### src/rtl/alu_exec_unit.sv
// Multi-cycle execute stage: single-cycle logic/arithmetic ops, iterative one-bit-per-cycle shifter.
module alu_exec_unit #(
   parameter int unsigned WIDTH = 16
) (
   input  logic             Clock,
   input  logic             Reset,
   input  logic             Start,
   input  logic [2:0]       Operacioni,
   input  logic [WIDTH-1:0] A,
   input  logic [WIDTH-1:0] B,
   output logic [WIDTH-1:0] Rezultati,
   output logic             Zero,
   output logic             Overflow,
   output logic             Busy,
   output logic             Done
);

   localparam int unsigned SHW = 4;

   localparam logic [2:0] OP_AND = 3'b000;
   localparam logic [2:0] OP_OR  = 3'b001;
   localparam logic [2:0] OP_ADD = 3'b010;
   localparam logic [2:0] OP_XOR = 3'b011;
   localparam logic [2:0] OP_SLL = 3'b100;
   localparam logic [2:0] OP_SRL = 3'b101;
   localparam logic [2:0] OP_SUB = 3'b110;
   localparam logic [2:0] OP_SLT = 3'b111;

   typedef enum logic [1:0] {
      IDLE  = 2'd0,
      SHIFT = 2'd1,
      DONE  = 2'd2
   } state_t;

   state_t           state;
   logic [WIDTH-1:0] acc;
   logic [SHW-1:0]   cnt;
   logic             dir_right;

   logic [WIDTH-1:0] sum;
   logic [WIDTH-1:0] diff;
   logic [WIDTH-1:0] imm_res;
   logic             imm_ovf;
   logic [WIDTH-1:0] acc_next;
   logic [SHW-1:0]   shamt;
   logic             is_shift;

   assign shamt    = B[SHW-1:0];
   assign is_shift = (Operacioni == OP_SLL) || (Operacioni == OP_SRL);

   // Immediate result and overflow for ops that complete at the accepting edge.
   always_comb begin
      imm_res = '0;
      imm_ovf = 1'b0;
      sum     = A + B;
      diff    = A - B;
      case (Operacioni)
         OP_AND: imm_res = A & B;
         OP_OR:  imm_res = A | B;
         OP_ADD: begin
            imm_res = sum;
            imm_ovf = (A[WIDTH-1] == B[WIDTH-1]) && (sum[WIDTH-1] != A[WIDTH-1]);
         end
         OP_XOR: imm_res = A ^ B;
         OP_SLL: imm_res = A;   // only reached with a zero shift amount
         OP_SRL: imm_res = A;
         OP_SUB: begin
            imm_res = diff;
            imm_ovf = (A[WIDTH-1] != B[WIDTH-1]) && (diff[WIDTH-1] != A[WIDTH-1]);
         end
         OP_SLT: imm_res = ($signed(A) < $signed(B)) ? WIDTH'(1) : WIDTH'(0);
         default: imm_res = '0;
      endcase
   end

   // One-bit shift step of the accumulator in the latched direction.
   always_comb begin
      acc_next = dir_right ? (acc >> 1) : (acc << 1);
   end

   // Control FSM with registered result, flags and handshake outputs.
   always_ff @(posedge Clock) begin
      if (Reset) begin
         state     <= IDLE;
         acc       <= '0;
         cnt       <= '0;
         dir_right <= 1'b0;
         Rezultati <= '0;
         Zero      <= 1'b0;
         Overflow  <= 1'b0;
         Busy      <= 1'b0;
         Done      <= 1'b0;
      end else begin
         case (state)
            IDLE, DONE: begin
               if (Start) begin
                  if (is_shift && (shamt != '0)) begin
                     acc       <= A;
                     cnt       <= shamt;
                     dir_right <= Operacioni[0];
                     state     <= SHIFT;
                     Busy      <= 1'b1;
                     Done      <= 1'b0;
                  end else begin
                     Rezultati <= imm_res;
                     Zero      <= (imm_res == '0);
                     Overflow  <= imm_ovf;
                     state     <= DONE;
                     Busy      <= 1'b0;
                     Done      <= 1'b1;
                  end
               end else begin
                  state <= IDLE;
                  Busy  <= 1'b0;
                  Done  <= 1'b0;
               end
            end
            SHIFT: begin
               acc <= acc_next;
               cnt <= cnt - SHW'(1);
               // last step: publish the shifted value directly
               if (cnt == SHW'(1)) begin
                  Rezultati <= acc_next;
                  Zero      <= (acc_next == '0);
                  Overflow  <= 1'b0;
                  state     <= DONE;
                  Busy      <= 1'b0;
                  Done      <= 1'b1;
               end
            end
            default: begin
               state <= IDLE;
               Busy  <= 1'b0;
               Done  <= 1'b0;
            end
         endcase
      end
   end

endmodule

### config.mk
export PLATFORM = ihp-sg13g2
export DESIGN_NAME = alu_exec_unit
export DESIGN_NICKNAME = d
export VERILOG_FILES = /design/src/rtl/alu_exec_unit.sv
export SDC_FILE = /design/constraint.sdc
export NUM_CORES = 1
export LEC_CHECK = 0
export BUFFER_PORTS_ARGS = -buffer_cell sg13g2_buf_2
export CAP_MARGIN = 0
export CORE_ASPECT_RATIO = 0.8
export CORE_MARGIN = 20
export CORE_UTILIZATION = 40
export CTS_BUF_LIST = sg13g2_buf_4 sg13g2_buf_8
export DETAILED_ROUTE_END_ITERATION = 12
export GPL_TIMING_DRIVEN = 0
export PLACE_DENSITY_LB_ADDON = 0.15
export SYNTH_ARGS = -nofsm -noshare
export SYNTH_HDL_FRONTEND = slang
export SYNTH_SLANG_ARGS = --single-unit
### constraint.sdc
create_clock -name Clock -period 2.8 [get_ports Clock]
set_clock_uncertainty 0.15 [all_clocks]
set_input_delay 0.14 -clock Clock [delete_from_list [all_inputs] [get_ports Clock]]
set_output_delay 0.14 -clock Clock [all_outputs]
set_load 0.05 [all_outputs]
==> results of run 1 <==
-- metrics by stage --
step                cell area [sq um]  cells  util (%)
global placement                 9710    842      44.9
global route                    10300    906      47.6
finish                          10300    906      47.6
floorplan                        9400    807         -
CTS                             10300    906      47.6
detailed placement              10100    890      46.5
-- sequential cells by signal, indices dropped and copies added (netlist names) --
name	flops
acc	16
state	1
Overflow	1
Zero	1
dir_right	1
cnt	4
Rezultati	16
Done	1
-- synth_stat cells, drive strengths merged (22+ instances only) --
library cell,instances
o21ai,58
nor2,98
nor3,37
inv,32
nand2,95
nand3,22
a21oi,82
buf,70
dfrbpq,41
mux2,28
nand2b,25
a221oi,31
-- worst min-delay path, cell delays in order --
cell	delay (ps)
buf_8	60
a22oi_1	80
a21oi_1	60
-- power groups by stage --
| stage | Sequential [mW] | Combinational (mW) | Clock [mW] |
|---|---|---|---|
| 6_report | 0.868 | 0.574 | 0.413 |
| 4_1_cts | 0.868 | 0.565 | 0.423 |
| 3_3_place_gp | 0.873 | 0.532 | 0 |
| 2_1_floorplan | 0.905 | 0.367 | 0 |
| 3_5_place_dp | 0.875 | 0.562 | 0 |
| 5_1_grt | 0.871 | 0.627 | 0.445 |
-- layer usage --
layer   vias to the layer above  global-route usage, %
Metal1                     2945                      -
Metal2                     2687                   22.0
Metal3                      262                   17.4
Metal4                        7                  0.300
Metal5                        -                 0.0779
-- worst max path at each step --
stage	start	to	slack, ps	depth (start not counted)
6_report	B[0]	Zero	200	16
5_1_grt	A[0]	Zero	1	16
4_1_cts	A[0]	Zero	230	16
3_5_place_dp	A[0]	Zero	60	16
3_3_place_gp	A[0]	Zero	330	15
2_1_floorplan	A[1]	Zero	830	14
-- cells by family (layout without fill, tap and decap cells) --
group,count (synthesis),in the layout
AO/OA/AOI/OAI,203,203
XOR/XNOR,17,17
buffers and inverters,102,201
flip-flops,41,41
multiplexers,28,28
other,1,41
AND/OR/NAND/NOR,375,375
-- area by class of cell --
cell class	instances	area, sq um	area share [%]
tie cells	41	298	2.89
repair buffers	83	666	6.46
flip-flops and latches	41	2010	19.5
inverters	32	176	1.71
clock inverters	7	38.1	0.369
clock buffers	9	212	2.06
plain buffers	70	760	7.37
multi-input cells	623	6150	59.7
==> results.py, run 1 <==
metrics = {
    "sta": {
        "setup_ws_ps": 201,
        "finalCritPeriodShare_pct": 92.8,
        "hold_ws_ps": 49.6,
        "period_needed_ps": 2600,
        "setup_viol": 0,
        "setup_tns_ps": 0,
        "worst_pin_slew_ps": 382,
        "drv_fanout": 0,
        "rsz0062_at_grt": "false",
        "slew_headroom_pct": 84.7,
        "max_freq_mhz": 385,
        "finalHoldViolations": 0,
        "slew_viol_final": 0,
    },
    "routing": {
        "wl_metal4_microns": 1390,
        "drt.antenna.violating_nets": 0,
        "drtIter0Drc": 424,
        "wl_per_cell_microns": 29.4,
        "totalWireLength_microns": 26600,
        "drcViolationCount": 0,
        "drt-metal2-wl_microns": 12000,
        "metal3WireLength_microns": 13100,
        "top_layer": "Metal5",
        "via_count": 5901,
        "firstDrtPassIters": 5,
        "vias_per_cell": 6.51,
    },
    "logic_synthesis": {
        "synth_comb_area_leader": "simple AND/OR/NAND/NOR gates",
        "syn-cell-area_sq_um": 9110,
        "synthCells": 767,
        "yosysSeqAreaShare_pct": 22.1,
        "synth-seq-cells": 41,
        "yosysUniqueCellTypes": 40,
        "muxShareOfSynthArea_pct": 5.58,
        "synth-xor-area-share_pct": 2.71,
        "avgSynthCellArea_sq_um": 11.9,
        "synth-compound-area-share_pct": 23.4,
        "netlist.area_leader.share_pct": 22.1,
        "synth-simple-area-share_pct": 35.8,
        "synthTopCellsByArea": "dfrbpq_1 (22%), a21oi_1 (7.7%), nor2_1 (7.6%)",
        "synth_top_flop_cell": "dfrbpq_1",
        "synth_area_leader_cell": "dfrbpq_1",
        "ys_warn_count": 1,
    },
    "cells_and_area": {
        "final_cell_mix": "nor2_1 (95), nand2_1 (94), buf_1 (91)",
        "drive_gt1_share_pct": 9.82,
        "num-nets-final": 939,
        "final_common_cell": "nor2_1",
        "fillCellCount": 1399,
        "area_delta_synth_final_pct": 13.2,
        "num_antenna_cells": 0,
    },
    "critical_path": {
        "r2r_end": "Zero",
        "critPathRequiredTime_ps": 2680,
        "worstPathArrival_ps": 2480,
        "crit_path_start_kind": "primary input",
        "cp_cell_sequence": "buf_2 > buf_16 > buf_1 > nand3_1 > a22oi_1 > a221oi_1 > buf_2 > a21oi_2 > nor2_1 > a21oi_1 > mux2_1 > a221oi_1 > o21ai_1 > nor4_2 > nand4_1 > o21ai_1",
        "critPathCaptureType": "flip-flop",
        "reg2reg_from": "cnt[0]",
        "ff2ff_path_depth": 10,
        "cp_top_family": "compound AO/OA/AOI/OAI gates",
        "critPathSlowestCell": "mux2_1",
        "cp_slowest_stage_delay_ps": 200,
        "critPathKind": "primary input to flip-flop",
        "crit_buf_inv": 4,
        "ff2ff_setup_slack_ps": 650,
        "crit_fanout": 8,
    },
    "clocking": {
        "clk_latency_ps": 180,
        "cts_buffer_depth": 2,
        "htreeDepth": 3,
        "post-cts-setup-buffer-count": 0,
        "clkTransAtPathRegs_ps": 30,
        "cts_tree": "done",
        "cts_resized": 0,
        "numCtsBuffers": 9,
        "ctsHoldBuffers": 0,
        "numClockSinks": 41,
        "cts_root_buf": "buf_8",
    },
    "floorplan": {
        "io_pins": 58,
        "tap_cells": 0,
        "start_util_pct": 42.1,
        "die_w_microns": 209,
        "rows": 34,
        "die-area_sq_um": 36500,
        "dieHeight_microns": 175,
        "core_sq_um": 21700,
    },
    "placed_design": {
        "gp_congestion": 0.488,
        "dp_slack_ps": 58.9,
        "portBuffers": 35,
        "hpwl_microns": 22200,
    },
    "power_and_ir_drop": {
        "leakage_nw": 739,
        "ir_worst_vdd_v": 0.00383,
        "power.switching_mw": 0.546,
        "power_frac_clock_pct": 22.3,
        "power_frac_seq_pct": 46.8,
        "power.total_mw": 1.85,
        "swShare_pct": 29.5,
        "powerDensity_nw_per_um2": 180,
        "power_frac_comb_pct": 30.9,
        "intPower_mw": 1.31,
    },
    "global_route": {
        "grt_antenna_before_repair": 0,
        "first_global_vias": 5960,
        "grt_pass1_wl_microns": 41100,
        "grt-ovfl-total": 0,
        "grt_usage_pct": 9.85,
        "grt_max_degree": 9,
    },
    "min_path": {
        "hold_depth": 3,
        "worstHoldEndpoint": "cnt[1]",
        "hp-class": "primary input to flip-flop",
        "hp-start": "B[1]",
    },
    "status": {
        "status": "completed",
    },
    "run": {
        "cap_violations": 0,
    },
}
No activity file was read; power rests on OpenSTA's default activity.
==> inputs of run 2 (changes only) <==
Clock period 2.8 ns to 3.3 ns, I/O delays scaled along.
==> run 2 against run 1 <==
Critical path depth is the same. Critical endpoint unchanged. First-iteration DRC count grew 0.71%. Register-to-register slack gained 490 ps. Flip-flop and latch count is the same. Sequential share of layout area is the same. Core utilization is the same. Largest power group unchanged. Global-route usage is the same. Via count grew 0.69%.
==> results.py, run 2 (same netlist as run 1, synthesis figures left out) <==
metrics = {
    "status": {
        "status": "completed",
    },
    "routing": {
        "wl_per_cell_microns": 29.4,
        "totalWireLength_microns": 26700,
        "firstDrtPassIters": 5,
        "vias_per_cell": 6.56,
        "drtIter0Drc": 427,
        "drcViolationCount": 0,
        "drt.antenna.violating_nets": 0,
        "via_count": 5942,
    },
    "sta": {
        "setup_tns_ps": 0,
        "rsz0062_at_grt": "false",
        "setup_ws_ps": 663,
        "slew_headroom_pct": 84.7,
        "worst_pin_slew_ps": 383,
        "finalCritPeriodShare_pct": 79.9,
        "setup_viol": 0,
        "max_freq_mhz": 379,
        "slew_viol_final": 0,
        "finalHoldViolations": 0,
        "drv_fanout": 0,
        "period_needed_ps": 2640,
    },
    "critical_path": {
        "critPathKind": "primary input to flip-flop",
        "critPathRequiredTime_ps": 3180,
        "crit_path_start_kind": "primary input",
        "crit_fanout": 8,
        "ff2ff_path_depth": 10,
        "ff2ff_setup_slack_ps": 1140,
        "cp_top_family": "simple AND/OR/NAND/NOR gates",
        "critPathCaptureType": "flip-flop",
        "worstPathArrival_ps": 2520,
        "cp_slowest_stage_delay_ps": 320,
        "cp_cell_sequence": "buf_2 > buf_16 > buf_1 > nor2b_1 > o21ai_1 > nand4_1 > and2_1 > a221oi_1 > a22oi_1 > or3_1 > buf_2 > and3_1 > o21ai_1 > and3_1 > nand4_1 > o21ai_1",
        "reg2reg_from": "cnt[0]",
        "critPathSlowestCell": "a221oi_1",
        "r2r_end": "Zero",
        "crit_buf_inv": 4,
        "path_common_cell": "o21ai_1",
    },
    "clocking": {
        "numCtsBuffers": 9,
        "clk_latency_ps": 180,
        "post-cts-setup-buffer-count": 0,
        "cts_root_buf": "buf_8",
        "ctsHoldBuffers": 0,
        "htreeDepth": 3,
        "cts_tree": "done",
        "clkTransAtPathRegs_ps": 30,
        "cts_buffer_depth": 2,
        "numClockSinks": 41,
        "cts_resized": 0,
    },
    "floorplan": {
        "io_pins": 58,
        "rows": 34,
        "die_w_microns": 209,
        "dieHeight_microns": 175,
        "die-area_sq_um": 36500,
        "start_util_pct": 42.1,
        "tap_cells": 0,
        "core_sq_um": 21700,
    },
    "cells_and_area": {
        "num_antenna_cells": 0,
        "design_area_sq_um": 10300,
        "num-nets-final": 939,
        "area_delta_synth_final_pct": 13.2,
        "fillCellCount": 1399,
        "final_cell_mix": "nor2_1 (95), nand2_1 (94), buf_1 (91)",
        "drive_gt1_share_pct": 9.82,
        "final_common_cell": "nor2_1",
        "largestRegisters": "Rezultati x16, acc x16, cnt x4",
    },
    "power_and_ir_drop": {
        "power.switching_mw": 0.465,
        "intPower_mw": 1.11,
        "swShare_pct": 29.5,
        "powerDensity_nw_per_um2": 153,
        "ir_worst_vdd_v": 0.00325,
        "power.total_mw": 1.58,
        "power_frac_clock_pct": 22.3,
        "leakage_nw": 739,
        "power_frac_comb_pct": 30.9,
        "power_frac_seq_pct": 46.8,
    },
    "global_route": {
        "first_global_vias": 5960,
        "grt_pass1_wl_microns": 41100,
        "grt-ovfl-total": 0,
        "grt_max_degree": 9,
        "grt_antenna_before_repair": 0,
        "grt_usage_pct": 9.85,
    },
    "placed_design": {
        "placed_cell_area_sq_um": 10100,
        "gp_congestion": 0.488,
        "hpwl_microns": 22200,
        "portBuffers": 35,
        "dp_slack_ps": 534,
    },
    "min_path": {
        "worstHoldEndpoint": "cnt[1]",
        "hp-class": "primary input to flip-flop",
        "hold_depth": 3,
        "hp-start": "B[1]",
    },
    "run": {
        "cap_violations": 0,
    },
}
==> run 2: cell counts in the layout (fill, tap and decap cells not counted) <==
No cell type changed its count.
==> run 2: layout make-up <==
| cell class | instances | area [sq um] | area share, % |
|---|---|---|---|
| plain buffers | 70 | 760 | 7.37 |
| clock buffers | 9 | 212 | 2.06 |
| clock inverters | 7 | 38.1 | 0.369 |
| inverters | 32 | 176 | 1.71 |
| multi-input cells | 623 | 6150 | 59.7 |
| flip-flops and latches | 41 | 2010 | 19.5 |
| tie cells | 41 | 298 | 2.89 |
| repair buffers | 83 | 666 | 6.46 |
==> run 2: power groups by stage <==
stage | Clock [mW] | Combinational (mW) | Sequential, mW
6_report | 0.352 | 0.487 | 0.737
3_3_place_gp | 0 | 0.451 | 0.741
2_1_floorplan | 0 | 0.311 | 0.768
4_1_cts | 0.359 | 0.479 | 0.736
3_5_place_dp | 0 | 0.477 | 0.742
5_1_grt | 0.378 | 0.532 | 0.739
==> run 2: how the worst max path moves through the flow <==
| stage | start | endpoint | slack, ps | cells past startpoint |
|---|---|---|---|---|
| 5_1_grt | A[0] | Zero | 470 | 16 |
| 2_1_floorplan | A[1] | Zero | 1300 | 14 |
| 3_5_place_dp | A[0] | Zero | 530 | 16 |
| 3_3_place_gp | A[0] | Zero | 810 | 15 |
| 6_report | A[0] | Zero | 660 | 16 |
| 4_1_cts | A[0] | Zero | 710 | 16 |
==> run 2: worst reg2reg max path, delay by kind of cell (launching register included) <==
kind                   cells  stage delay [ps]
AOI/OAI and AO/OA          2              370
DFF                        1              200
and+or+nand+nor            7             1220
buffers and inverters      1               80
==> run 2: stage by stage <==
stage | util, % | hold WS, ps | std cells
finish | 47.6 | 75.9 | 906
global route | 47.6 | 60.2 | 906
CTS | 47.6 | 62.0 | 906
detailed placement | 46.5 | 137 | 890
global placement | 44.9 | 136 | 842
floorplan | - | 139 | 807
==> run 2: metal layers <==
| layer | share of wire (%) | global-route usage (%) | vias up | wire [microns] |
|---|---|---|---|---|
| Metal4 | 5.3 | 0.300 | 6 | 1410 |
| Metal1 | - | - | 2944 | - |
| Metal3 | 49 | 17.4 | 279 | 13200 |
| Metal2 | 45 | 22.0 | 2713 | 12000 |
| Metal5 | 0.41 | 0.0779 | - | 110 |
